## src/rtl/cla_seq_pkg.sv

```systemverilog
`default_nettype none
// ============================================================================
// Module   : cla_seq_pkg
// Brief    : Shared types and constants for the nibble-serial CLA adder.
// Revision : 1.0
// ============================================================================
package cla_seq_pkg;

    localparam int NIBBLE_W = 4;

    typedef enum logic [1:0] {
        IDLE = 2'd0,
        ADD  = 2'd1,
        DONE = 2'd2
    } cla_seq_state_t;

endpackage : cla_seq_pkg
`default_nettype wire

```

## src/rtl/cla_4b.sv

```systemverilog
`default_nettype none
// ============================================================================
// Module   : cla_4b
// Brief    : 4-bit carry-lookahead adder, fully combinational.
// Revision : 1.0
// ============================================================================
module cla_4b (
    input  logic [3:0] a,
    input  logic [3:0] b,
    input  logic       c_in,
    output logic [3:0] s,
    output logic       c_out
);

    logic [3:0] w_g;
    logic [3:0] w_p;
    logic [4:0] w_c;

    assign w_g = a & b;
    assign w_p = a ^ b;

    // Each carry is expanded in terms of c_in so no carry ripples.
    assign w_c[0] = c_in;
    assign w_c[1] = w_g[0] | (w_p[0] & c_in);
    assign w_c[2] = w_g[1] | (w_p[1] & w_g[0]) | (w_p[1] & w_p[0] & c_in);
    assign w_c[3] = w_g[2] | (w_p[2] & w_g[1]) | (w_p[2] & w_p[1] & w_g[0])
                  | (w_p[2] & w_p[1] & w_p[0] & c_in);
    assign w_c[4] = w_g[3] | (w_p[3] & w_g[2]) | (w_p[3] & w_p[2] & w_g[1])
                  | (w_p[3] & w_p[2] & w_p[1] & w_g[0])
                  | (w_p[3] & w_p[2] & w_p[1] & w_p[0] & c_in);

    assign s     = w_p ^ w_c[3:0];
    assign c_out = w_c[4];

endmodule : cla_4b
`default_nettype wire

```

## src/rtl/cla_nibble_seq_adder.sv

```systemverilog
`default_nettype none
// ============================================================================
// Module   : cla_nibble_seq_adder
// Brief    : WIDTH-bit adder built from one shared cla_4b, one nibble per clock,
//            LSB first, with valid/ready handshakes on both sides.
// Revision : 1.0
// ============================================================================
module cla_nibble_seq_adder
    import cla_seq_pkg::*;
#(
    parameter int WIDTH = 16
) (
    input  logic             clk,
    input  logic             rst_n,
    input  logic             in_valid,
    output logic             in_ready,
    input  logic [WIDTH-1:0] a,
    input  logic [WIDTH-1:0] b,
    input  logic             c_in,
    output logic             out_valid,
    input  logic             out_ready,
    output logic [WIDTH-1:0] sum,
    output logic             c_out
);

    localparam int NIB   = WIDTH / NIBBLE_W;
    localparam int IDX_W = (NIB > 1) ? $clog2(NIB) : 1;
    localparam logic [IDX_W-1:0] LAST_IDX = IDX_W'(NIB - 1);

    generate
        if ((WIDTH < NIBBLE_W) || ((WIDTH % NIBBLE_W) != 0)) begin : g_bad_width
            $error("cla_nibble_seq_adder: WIDTH must be a multiple of 4 and >= 4");
        end
    endgenerate

    cla_seq_state_t r_state;
    cla_seq_state_t w_state_nxt;

    logic             r_alive;
    logic [WIDTH-1:0] r_a;
    logic [WIDTH-1:0] r_b;
    logic [WIDTH-1:0] r_sum;
    logic             r_carry;
    logic             r_c_out;
    logic [IDX_W-1:0] r_nib_idx;

    logic [NIBBLE_W-1:0] w_nib_a;
    logic [NIBBLE_W-1:0] w_nib_b;
    logic [NIBBLE_W-1:0] w_nib_s;
    logic                w_nib_c;
    logic                w_accept;
    logic                w_last;

    assign w_nib_a = r_a[NIBBLE_W*r_nib_idx +: NIBBLE_W];
    assign w_nib_b = r_b[NIBBLE_W*r_nib_idx +: NIBBLE_W];
    assign w_last  = (r_nib_idx == LAST_IDX);

    cla_4b u_cla_4b (
        .a     (w_nib_a),
        .b     (w_nib_b),
        .c_in  (r_carry),
        .s     (w_nib_s),
        .c_out (w_nib_c)
    );

    always_ff @(posedge clk or negedge rst_n) begin
        if (!rst_n) begin
            r_state <= IDLE;
        end else begin
            r_state <= w_state_nxt;
        end
    end

    // in_ready/out_valid depend only on registered state, never on in_valid/out_ready.
    always_comb begin
        w_state_nxt = r_state;
        in_ready    = 1'b0;
        out_valid   = 1'b0;
        w_accept    = 1'b0;
        case (r_state)
            IDLE: begin
                in_ready = r_alive;
                if (in_valid && r_alive) begin
                    w_accept    = 1'b1;
                    w_state_nxt = ADD;
                end
            end
            ADD: begin
                if (w_last) begin
                    w_state_nxt = DONE;
                end
            end
            DONE: begin
                out_valid = 1'b1;
                if (out_ready) begin
                    w_state_nxt = IDLE;
                end
            end
            default: begin
                w_state_nxt = IDLE;
            end
        endcase
    end

    // r_alive keeps in_ready low until the first edge after reset release.
    always_ff @(posedge clk or negedge rst_n) begin
        if (!rst_n) begin
            r_alive   <= 1'b0;
            r_a       <= '0;
            r_b       <= '0;
            r_sum     <= '0;
            r_carry   <= 1'b0;
            r_c_out   <= 1'b0;
            r_nib_idx <= '0;
        end else begin
            r_alive <= 1'b1;
            if (w_accept) begin
                r_a       <= a;
                r_b       <= b;
                r_carry   <= c_in;
                r_nib_idx <= '0;
            end
            if (r_state == ADD) begin
                r_sum[NIBBLE_W*r_nib_idx +: NIBBLE_W] <= w_nib_s;
                r_carry                               <= w_nib_c;
                if (w_last) begin
                    r_nib_idx <= '0;
                    r_c_out   <= w_nib_c;
                end else begin
                    r_nib_idx <= r_nib_idx + 1'b1;
                end
            end
        end
    end

    assign sum   = r_sum;
    assign c_out = r_c_out;

endmodule : cla_nibble_seq_adder
`default_nettype wire
```

## config.mk

```make
export PLATFORM = asap7
export DESIGN_NAME = cla_nibble_seq_adder
export DESIGN_NICKNAME = d
export VERILOG_FILES = /design/src/rtl/cla_seq_pkg.sv /design/src/rtl/cla_4b.sv /design/src/rtl/cla_nibble_seq_adder.sv
export SDC_FILE = /design/constraint.sdc
export NUM_CORES = 1
export LEC_CHECK = 0
export ABC_AREA = 1
export BUFFER_PORTS_ARGS = -buffer_cell BUFx2_ASAP7_75t_R
export CORE_ASPECT_RATIO = 0.6
export CORE_MARGIN = 3
export CORE_UTILIZATION = 40
export CORNER = WC
export DETAILED_ROUTE_END_ITERATION = 7
export PLACE_DENSITY = 0.64
export SLEW_MARGIN = 10
export SYNTH_ARGS = -nofsm -noshare
export SYNTH_HDL_FRONTEND = slang
export SYNTH_HIERARCHICAL = 1
export SYNTH_MINIMUM_KEEP_SIZE = 0
export SYNTH_SLANG_ARGS = --single-unit
```

## constraint.sdc

```tcl
# times in ps, capacitances in fF
create_clock -name clk -period 1560 [get_ports clk]
set_input_delay 156 -clock clk [delete_from_list [all_inputs] [get_ports clk]]
set_output_delay 156 -clock clk [all_outputs]
set_load 10 [all_outputs]
```

==> results of run 1 <==
==> kinds of logic after synthesis <==
logic type	synth area share
AND/OR/NAND/NOR	0.213
buffers and inverters	0.101
AO/OA/AOI/OAI	0.198
flip-flops	0.466
adder cells (fa/ha/maj)	0.00913
XOR/XNOR	0.0111
other	0.000978
==> worst max-delay path, cell delays in order, from the launching register on <==
cell and delay, ps:
DFFASRHQNx1 159, NOR2x1 134, AOI22x1 49, NAND2x1 30, FAx1 73, INVx1 32
NAND2x1 24, NAND2x1 17, OAI21x1 30, XOR2x1 38, INVx1 31, OR3x1 54
NAND2x1 18
==> placed cells by master, fill, tap and decap left out, types with 2 or more instances in the layout <==
| cell | instances |
|---|---|
| NAND2x1 | 60 |
| INVx1 | 58 |
| TIEHIx1 | 56 |
| DFFASRHQNx1 | 55 |
| BUFx2 | 55 |
| OAI21x1 | 50 |
| AOI22x1 | 13 |
| NAND2x2 | 13 |
| NOR2x1 | 12 |
| AO21x1 | 6 |
| BUFx4 | 5 |
| NOR2x2 | 4 |
| AOI21x1 | 4 |
| OR3x1 | 4 |
| INVx2 | 3 |
| BUFx10 | 2 |
| BUFx3 | 2 |
| XNOR2x2 | 2 |
| FAx1 | 2 |
==> power breakdown <==
part	leakage [nW]	internal, mW	total (mW)	switching [mW]
Sequential	126	0.0540	0.0670	0.0129
Clock	16.9	0.00856	0.0186	0.00998
Combinational	310	0.0400	0.123	0.0822
==> flip-flops by register name, indices dropped and copies added (netlist names) <==
| name | cells |
|---|---|
| r_a | 16 |
| r_b | 16 |
| sum | 16 |
| r_nib_idx | 2 |
| r_state | 2 |
| c_out | 1 |
| r_alive | 1 |
| r_carry | 1 |
==> worst max path at each step <==
stage                             startpoint                  to  slack [ps]
finish              r_nib_idx[0]$_DFFE_PN0P_  sum[3]$_DFFE_PN0P_         845
global route        r_nib_idx[0]$_DFFE_PN0P_  sum[3]$_DFFE_PN0P_         809
CTS                 r_nib_idx[0]$_DFFE_PN0P_  sum[3]$_DFFE_PN0P_         841
detailed placement  r_nib_idx[0]$_DFFE_PN0P_  sum[3]$_DFFE_PN0P_         843
global placement    r_nib_idx[0]$_DFFE_PN0P_  sum[3]$_DFFE_PN0P_         861
floorplan           r_nib_idx[1]$_DFFE_PN0P_  sum[3]$_DFFE_PN0P_         981
==> routing by layer <==
metal	GRT usage	up-vias
M1	-	1092
M2	0.0871	1443
M3	0.0622	155
M4	0.0283	32
M5	0.0126	0
M6	0	0
M7	0	-
==> synth_stat cells, drive strengths merged <==
cell type  number  area (um2)
OR2             1      0.0875
NOR3            1       0.160
INV            63        2.90
OR3             4       0.350
OAI21          50        5.83
AOI21           4       0.467
NAND2          73        7.14
BUF            11        1.63
AO22            1       0.131
NAND3           1       0.160
DFFASRHQN      55        20.8
TIEHI           1      0.0437
FA              2       0.408
AO21            6       0.525
NOR2           16        1.63
AOI22          13        1.90
XOR2            1       0.175
XNOR2           2       0.321
==> area by class of cell <==
type,count,area share
Tie cell,56,0.0464
Timing Repair Buffer,59,0.0876
Sequential cell,55,0.395
Inverter,63,0.0550
Clock buffer,7,0.0169
Tap cell,58,0.0321
Multi-Input combinational cell,175,0.366
Clock inverter,1,0.00138
==> results by group, run 1 <==
Outcome
  – Status: complete, no violations

Place
  – Placement Setup Slack: 843 ps
  – Placed Area: 51.4 um2
  – PortBufs: 55
  – Post-placement cell count: 464
  – HPWL Detailed: 702 um
  – Routability cong.: 0.507

CTS
  – CTS tree: built
  – CTS Buffer Depth: 2
  – Total setup buffers inserted after CTS: 0
  – H-Tree Depth: 2
  – Reg clk slew, reported paths: 43 ps
  – CTS sink cnt: 55
  – Hold_buf cts: 0
  – Num CTS Buffers: 5
  – CTS resizes: 0
  – Clock Latency Late Sink: 87 ps
  – Root buf cell: BUFx4

Yosys
  – Seq/Total Area, Yosys: 0.466
  – Synthesis Warnings: 33
  – Synthesized flop and latch total: 55
  – Post-Syn Area: 44.7 um2
  – Cell count after synthesis: 305
  – Distinct cells, synth: 26
  – Syn_area_per_cell: 0.147 um2

Timing
  – Worst slew pin tran: 219 ps
  – RSZ-0062 raised after global routing: false
  – Max-slew violations: 0
  – Crit path time final: 715 ps
  – Max-slew headroom: 0.316
  – Final number of setup-violating endpoints: 0
  – Fmax achieved: 1400 MHz
  – Final Hold Slack: 73.5 ps
  – Period utilisation layout: 0.458
  – Setup TNS: 0 ps
  – Final hold vios: 0
  – PnR worst setup slack: 845 ps
  – Clock Skews: 6.58 ps

Layout
  – Layout Utilization: 0.495
  – Fin nets: 454
  – # fillers: 559
  – Design area: 52.8 um2
  – Area used by multi-input combinational logic: 19.3 um2
  – Area grow syn2layout: 18.0%
  – Final Non-Filler Cells: 474
  – Register area: 20.8 um2
  – Share of cells above drive strength 1: 0.221
  – Number of diodes: 0

Global route
  – Largest net degree at the start of global routing: 41
  – Global-route wire length before repair: 1.36 mm
  – GRT Residual Overflow: 0
  – Vias in the first global route: 2565
  – Gr usage total: 0.0385

Setup path
  – R2R Setup Slk: 845 ps
  – Reg2Reg Depth: 12
  – Critical Path Start Type: register
  – Setup Crit Path Kind: register to register
  – Reg2Reg Capture Point: sum[3]$_DFFE_PN0P_
  – Max FO, Critical Path: 11
  – WP data required: 1623 ps
  – Reg2reg start: r_nib_idx[0]$_DFFE_PN0P_
  – Worst EP arrival: 778 ps
  – CP Capture Type: register

Floorplanning
  – Initial core utilization: 0.420
  – DIE WIDTH: 19.6 um
  – Die height: 14.2 um
  – Row count: 29
  – Full die area: 279 um2
  – Ports: 56
  – CORE AREA: 107 um2

Routing
  – WL/cell: 1.79 um
  – Routed vias: 2722
  – Top Metal Used: M5
  – M3 Wirelength: 335 um
  – Final WL: 849 um
  – Antenna viol nets, final: 0
  – 1st-iter DRT viols: 51
  – DR pass1 iterations: 4
  – M4 Wirelength: 133 um
  – M2 WL: 339 um
  – Vias per cell: 5.74
  – Drt drc: 0

Power
  – Worst vdd ir: 0.00117 V
  – Leak pwr: 452 nW
  – P per Cell Area: 3940 nW/um2
  – Overall power: 0.208 mW

Worst hold path
  – Worst Hold Class: primary input to asynchronous set/reset pin

Run
  – Max-cap violations: 0
(Power assumes the default switching activity.)
==> run 2: changes to the inputs <==
==> constraint.sdc (replaced) <==
# times in ps, capacitances in fF
create_clock -name clk -period 710 [get_ports clk]
set_input_delay 71 -clock clk [delete_from_list [all_inputs] [get_ports clk]]
set_output_delay 71 -clock clk [all_outputs]
set_load 10 [all_outputs]
==> results by group, run 2 (synthesis gave the netlist of run 1 again) <==
Outcome
  – Status: complete, no violations (unchanged)

Timing
  – Worst slew pin tran: 222 ps (was 219 ps)
  – Max-slew headroom: 0.305 (was 0.316)
  – Crit path time final: 652 ps (was 715 ps)
  – Clock Skews: 5.90 ps (was 6.58 ps)
  – RSZ-0062 raised after global routing: false (unchanged)
  – Fmax achieved: 1530 MHz (was 1400 MHz)
  – Final Hold Slack: 6.10 ps (was 73.5 ps)
  – Period utilisation layout: 0.918 (was 0.458)
  – Final number of setup-violating endpoints: 0 (unchanged)
  – Final hold vios: 0 (unchanged)
  – Setup TNS: 0 ps (unchanged)
  – Max-slew violations: 0 (unchanged)

CTS
  – Clock Latency Late Sink: 86 ps (was 87 ps)
  – Reg clk slew, reported paths: 45 ps (was 43 ps)
  – CTS sink cnt: 55 (unchanged)
  – CTS tree: built (unchanged)
  – H-Tree Depth: 2 (unchanged)
  – CTS Buffer Depth: 2 (unchanged)
  – Root buf cell: BUFx4 (unchanged)
  – Num CTS Buffers: 5 (unchanged)

Routing
  – Vias per cell: 5.79 (was 5.74)
  – M4 Wirelength: 106 um (was 133 um)
  – Drt drc: 0 (unchanged)
  – Antenna viol nets, final: 0 (unchanged)
  – M2 WL: 375 um (was 339 um)
  – 1st-iter DRT viols: 71 (was 51)
  – Final WL: 892 um (was 849 um)
  – WL/cell: 1.87 um (was 1.79 um)
  – M3 Wirelength: 376 um (was 335 um)
  – Routed vias: 2764 (was 2722)
  – DR pass1 iterations: 4 (unchanged)

Setup path
  – Crit path max-delay family: simple AND/OR/NAND/NOR gates (unchanged)
  – CP Capture Type: register (unchanged)
  – Crit-path cells: INVx1 -> NOR2x2 -> AOI22x1 -> NAND2x1 -> FAx1 -> INVx1 -> NAND2x1 -> NAND2x1 -> OAI21x1 -> XOR2x1 -> INVx1 -> OR3x1 -> NAND2x1 (was NOR2x1 -> AOI22x1 -> NAND2x1 -> FAx1 -> INVx1 -> NAND2x1 -> NAND2x1 -> OAI21x1 -> XOR2x1 -> INVx1 -> OR3x1 -> NAND2x1)
  – WP data required: 770 ps (was 1623 ps)
  – Max incr delay on CP: 146 ps (was 159 ps)
  – Most used cell, CP: NAND2x1 (unchanged)
  – Slowest CP cell: DFFASRHQNx1 (unchanged)
  – CP bufs+invs: 3 (was 2)
  – Critical Path Start Type: register (unchanged)
  – Setup Crit Path Kind: register to register (unchanged)
  – Max FO, Critical Path: 6 (was 11)
  – Worst EP arrival: 712 ps (was 778 ps)

Global route
  – GRT Residual Overflow: 0 (unchanged)
  – Gr usage total: 0.0398 (was 0.0385)
  – Vias in the first global route: 2624 (was 2565)
  – Largest net degree at the start of global routing: 41 (unchanged)
  – Global-route wire length before repair: 1.40 mm (was 1.36 mm)

Floorplanning
  – DIE WIDTH: 19.6 um (unchanged)
  – CORE AREA: 107 um2 (unchanged)
  – Row count: 29 (unchanged)
  – Initial core utilization: 0.420 (unchanged)
  – Full die area: 279 um2 (unchanged)
  – Die height: 14.2 um (unchanged)
  – Ports: 56 (unchanged)

Power
  – Overall power: 0.461 mW (was 0.208 mW)
  – Worst vdd ir: 0.00276 V (was 0.00117 V)
  – P per Cell Area: 8720 nW/um2 (was 3940 nW/um2)
  – Leak pwr: 447 nW (was 452 nW)

Worst hold path
  – Worst Hold Class: primary input to asynchronous set/reset pin (unchanged)

Layout
  – Share of cells above drive strength 1: 0.229 (was 0.221)
  – Fin nets: 457 (was 454)
  – Area grow syn2layout: 18.3% (was 18.0%)
  – Number of diodes: 0 (unchanged)
  – Layout Utilization: 0.496 (was 0.495)
  – Most frequent cells in the layout: NAND2x1, BUFx2, INVx1 (was NAND2x1, INVx1, TIEHIx1)
  – Commonest non-fill, non-tap cell in the layout: NAND2x1 (unchanged)

Place
  – HPWL Detailed: 738 um (was 702 um)
  – PortBufs: 55 (unchanged)
  – Routability cong.: 0.525 (was 0.507)

Run
  – Max-cap violations: 0 (unchanged)
[run 2: cell types whose count changed in the layout (fill, tap and decap cells not counted)]
cell	previous run	this run
BUFx2	55	59
BUFx6f	0	2
BUFx10	2	1
BUFx12	1	0
BUFx3	2	1
NOR2x1	12	11
NOR2x2	4	5
[run 2: through the flow]
stage	instance area (um2)	std cells	setup slack [ps]
after floorplan	47.1	360	131
after global placement	51.6	467	50.5
after detailed placement	51.6	467	25.6
after CTS	52.7	476	20.6
after global routing	52.9	477	26.4
final	52.9	477	57.9
[run 2: routing by layer]
| metal | share of wire | global-route usage |
|---|---|---|
| M7 | 0 | 0 |
| M6 | 0 | 0 |
| M5 | 0.038 | 0.0116 |
| M4 | 0.12 | 0.0273 |
| M3 | 0.42 | 0.0677 |
| M2 | 0.42 | 0.0888 |
[run 2: power breakdown]
group	internal, mW	total [mW]	switching (mW)
sequential	0.119	0.144	0.0255
clock	0.0188	0.0411	0.0223
combinational	0.0883	0.276	0.187
total	0.226	0.461	0.235
[run 2: timing repair]
action	4_1_cts	5_1_grt
resized for setup	0	1
hold buffers	1	0
endpoints found under the hold margin	22	0
setup buffers	0	1
endpoints found under the setup margin	0	1
[run 2: worst paths after layout]
kind,cells after the start,slack [ps],endpoint,startpoint
worst max-delay path,13,58,sum[3]$_DFFE_PN0P_,r_nib_idx[1]$_DFFE_PN0P_
worst min-delay path,2,6,sum[15]$_DFFE_PN0P_,rst_n
worst max register to register,13,58,sum[3]$_DFFE_PN0P_,r_nib_idx[1]$_DFFE_PN0P_
worst min register to register,1,81,r_b[10]$_DFFE_PN0P_,r_b[10]$_DFFE_PN0P_
max in group asynchronous,3,515,r_b[11]$_DFFE_PN0P_,rst_n
min in group clk,3,8,r_a[3]$_DFFE_PN0P_,a[3]
[run 2: worst register-to-register path, stage delays in order, from the launching register on]
cell and delay (ps):
DFFASRHQNx1 146, INVx1 56, NOR2x2 48, AOI22x1 35, NAND2x1 25, FAx1 69
INVx1 34, NAND2x1 25, NAND2x1 17, OAI21x1 30, XOR2x1 39, INVx1 32
OR3x1 54, NAND2x1 18
[run 2: final cells by class]
cell class | count | area [um2]
Clock buffer | 7 | 0.889
Clock inverter | 1 | 0.0729
Fill cell | 605 | 53.7
Inverter | 63 | 2.90
Multi-Input combinational cell | 175 | 19.3
Sequential cell | 55 | 20.8
Tap cell | 58 | 1.69
Tie cell | 56 | 2.45
Timing Repair Buffer | 62 | 4.68
==> run 3: changes to the inputs <==
--- a/config.mk
+++ b/config.mk
@@ -12,10 +12,9 @@
 export CORE_UTILIZATION = 40
 export CORNER = WC
 export DETAILED_ROUTE_END_ITERATION = 7
-export PLACE_DENSITY = 0.64
+export GPL_ROUTABILITY_DRIVEN = 1
+export PLACE_DENSITY = 0.65
 export SLEW_MARGIN = 10
 export SYNTH_ARGS = -nofsm -noshare
 export SYNTH_HDL_FRONTEND = slang
-export SYNTH_HIERARCHICAL = 1
-export SYNTH_MINIMUM_KEEP_SIZE = 0
 export SYNTH_SLANG_ARGS = --single-unit
==> results by group, run 3 <==
Place
  – Placement Setup Slack: 54.8 ps (was 25.6 ps)
  – Routability cong.: 0.560 (was 0.525)
  – Placed Area: 49.4 um2 (was 51.6 um2)
  – HPWL Detailed: 782 um (was 738 um)
  – PortBufs: 55 (unchanged)

Timing
  – Period utilisation layout: 0.932 (was 0.918)
  – Crit path time final: 662 ps (was 652 ps)
  – Final Hold Slack: 8.88 ps (was 6.10 ps)
  – Final hold vios: 0 (unchanged)
  – RSZ-0062 raised after global routing: false (unchanged)
  – Final number of setup-violating endpoints: 0 (unchanged)
  – Max-slew headroom: 0.307 (was 0.305)
  – Clock Skews: 5.56 ps (was 5.90 ps)
  – Worst slew pin tran: 222 ps (about the same)
  – PnR worst setup slack: 48.1 ps (was 57.9 ps)
  – Fmax achieved: 1510 MHz (was 1530 MHz)
  – Setup TNS: 0 ps (unchanged)
  – Max-slew violations: 0 (unchanged)

Layout
  – Number of diodes: 0 (unchanged)
  – Fin nets: 448 (was 457)
  – Design area: 50.3 um2 (was 52.9 um2)
  – Area grow syn2layout: 18.9% (was 18.3%)
  – Most frequent cells in the layout: BUFx2, TIEHIx1, DFFASRHQNx1 (was NAND2x1, BUFx2, INVx1)
  – # fillers: 533 (was 605)
  – Share of cells above drive strength 1: 0.239 (was 0.229)
  – Commonest non-fill, non-tap cell in the layout: BUFx2 (was NAND2x1)
  – Layout Utilization: 0.503 (was 0.496)

Yosys
  – Top_reg_cell synth: DFFASRHQNx1 (unchanged)
  – Synthesized flop and latch total: 55 (unchanged)
  – Post-synth top cells: DFFASRHQNx1, INVx1, AO21x1 (was NAND2x1, INVx1, DFFASRHQNx1)
  – Cell count after synthesis: 298 (was 305)
  – Biggest area consumer among synthesized cells: DFFASRHQNx1 (unchanged)
  – Seq/Total Area, Yosys: 0.492 (was 0.466)
  – Synthesis Warnings: 1 (was 33)
  – Post-Syn Area: 42.3 um2 (was 44.7 um2)
  – Distinct cells, synth: 29 (was 26)
  – Syn_area_per_cell: 0.142 um2 (was 0.147 um2)
  – Async SR Flop Fraction: 1.00 (unchanged)
  – Synth top area share: 0.492 (was 0.466)
  – Synth area leaders: DFFASRHQNx1, AO21x1, NOR2x1 (was DFFASRHQNx1, OAI21x1, NAND2x1)
  – Most common cell in the netlist: DFFASRHQNx1 (was NAND2x1)

Global route
  – GRT Residual Overflow: 0 (unchanged)
  – Largest net degree at the start of global routing: 30 (was 41)
  – M3 Usage GRT: 0.0685 (was 0.0677)
  – GRT M4 Usage: 0.0281 (was 0.0273)
  – Global-route wire length before repair: 1.47 mm (was 1.40 mm)
  – GRT busiest layer: M2 (unchanged)
  – Gr usage total: 0.0436 (was 0.0398)
  – Grt M2 use: 0.104 (was 0.0888)
  – Vias in the first global route: 2616 (was 2624)

Power
  – Worst vdd ir: 0.00237 V (was 0.00276 V)
  – Leak pwr: 422 nW (was 447 nW)
  – P per Cell Area: 9140 nW/um2 (was 8720 nW/um2)

Floorplanning
  – DIE WIDTH: 19.3 um (was 19.6 um)
  – Initial core utilization: 0.423 (was 0.420)
  – Full die area: 269 um2 (was 279 um2)
  – Row count: 28 (was 29)
  – CORE AREA: 100 um2 (was 107 um2)
  – Die height: 14.0 um (was 14.2 um)
  – Ports: 56 (unchanged)

Run
  – Max-cap violations: 0 (unchanged)

CTS
  – H-Tree Depth: 2 (unchanged)
  – Hold_buf cts: 1 (unchanged)
  – CTS sink cnt: 55 (unchanged)
  – Reg clk slew, reported paths: 42 ps (was 45 ps)
  – Root buf cell: BUFx4 (unchanged)
  – Clock Latency Late Sink: 85 ps (was 86 ps)
  – Total setup buffers inserted after CTS: 0 (unchanged)
  – Num CTS Buffers: 5 (unchanged)
  – CTS resizes: 0 (unchanged)
  – CTS Buffer Depth: 2 (unchanged)
  – CTS tree: built (unchanged)

Worst hold path
  – Worst Hold Class: primary input to register (was primary input to asynchronous set/reset pin)

Routing
  – WL/cell: 2.07 um (was 1.87 um)
  – Final WL: 965 um (was 892 um)
  – Antenna viol nets, final: 0 (unchanged)
  – Vias per cell: 6.15 (was 5.79)
  – 1st-iter DRT viols: 76 (was 71)
  – Routed vias: 2865 (was 2764)
  – DR pass1 iterations: 2 (was 4)
  – Drt drc: 0 (unchanged)

Outcome
  – Status: complete, no violations (unchanged)

Setup path
  – Max FO, Critical Path: 7 (was 6)
  – Most used cell, CP: FAx1 (was NAND2x1)
  – Max incr delay on CP: 155 ps (was 146 ps)
  – CP Capture Type: register (unchanged)
  – Crit-path cells: BUFx2 -> NOR2x2 -> AOI22x1 -> OA211x2 -> FAx1 -> INVx1 -> FAx1 -> AND3x1 -> AO21x1 (was INVx1 -> NOR2x2 -> AOI22x1 -> NAND2x1 -> FAx1 -> INVx1 -> NAND2x1 -> NAND2x1 -> OAI21x1 -> XOR2x1 -> INVx1 -> OR3x1 -> NAND2x1)
  – Worst EP arrival: 720 ps (was 712 ps)
  – Setup Crit Path Kind: register to register (unchanged)
  – WP data required: 768 ps (was 770 ps)
  – Critical Path Start Type: register (unchanged)
  – Slowest CP cell: DFFASRHQNx1 (unchanged)
  – CP bufs+invs: 2 (was 3)
  – Crit path max-delay family: adder cells (was simple AND/OR/NAND/NOR gates)
-- run 3: area by class of cell --
cell class / instances / area [um2] / area share
Tap cell: 56 / 1.63 / 0.0324
Clock buffer: 8 / 0.860 / 0.0171
Tie cell: 56 / 2.45 / 0.0487
Inverter: 53 / 2.49 / 0.0495
Multi-Input combinational cell: 176 / 17.5 / 0.348
Timing Repair Buffer: 62 / 4.53 / 0.0901
Sequential cell: 55 / 20.8 / 0.414
-- run 3: logic make-up (layout without fill, tap and decap cells) --
| group | after synthesis | count (layout) | synth area share |
|---|---|---|---|
| AOI/OAI and AO/OA | 74 | 74 | 0.176 |
| xor gates and xnor gates | 4 | 4 | 0.0155 |
| adders and majority gates | 2 | 2 | 0.00964 |
| buffers and inverters | 66 | 123 | 0.0926 |
| DFF | 55 | 55 | 0.492 |
| other | 1 | 56 | 0.00103 |
| and+or+nand+nor | 96 | 96 | 0.213 |
-- run 3: through the flow --
| stage | total power, mW | std cells |
|---|---|---|
| after detailed placement | 0.426 | 457 |
| after global routing | 0.481 | 466 |
| after global placement | 0.424 | 457 |
| after CTS | 0.464 | 466 |
| final | 0.460 | 466 |
| after floorplan | 0.386 | 353 |
-- run 3: worst paths after layout --
kind                                     startpoint                   to  slack [ps]  cells past startpoint
min reg2reg                     sum[10]$_DFFE_PN0P_  sum[10]$_DFFE_PN0P_         102                      3
max reg2reg                r_nib_idx[1]$_DFFE_PN0P_  sum[13]$_DFFE_PN0P_          48                      9
max                        r_nib_idx[1]$_DFFE_PN0P_  sum[13]$_DFFE_PN0P_          48                      9
min                                            a[5]   r_a[5]$_DFFE_PN0P_           9                      2
max in group asynchronous                     rst_n   r_b[4]$_DFFE_PN0P_         516                      3
min in group asynchronous                     rst_n  r_b[10]$_DFFE_PN0P_          15                      2
-- run 3: power by group --
| part | internal, mW | leakage (nW) | switching [mW] |
|---|---|---|---|
| logic | 0.104 | 279 | 0.176 |
| registers | 0.120 | 129 | 0.0214 |
| clock network | 0.0168 | 14.4 | 0.0211 |
-- run 3: worst register-to-register path, delay by kind of cell, from the launching register on --
kind            cells  stage delay [ps]
simple gates        2               89
buf+inv             2              114
compound gates      3              110
flops               1              155
fa+ha+maj           2              168
-- run 3: routing by layer --
layer	vias up	wire (um)
M1	1098	-
M2	1552	408
M3	179	373
M4	36	132
M5	0	51
M6	0	0
M7	-	0
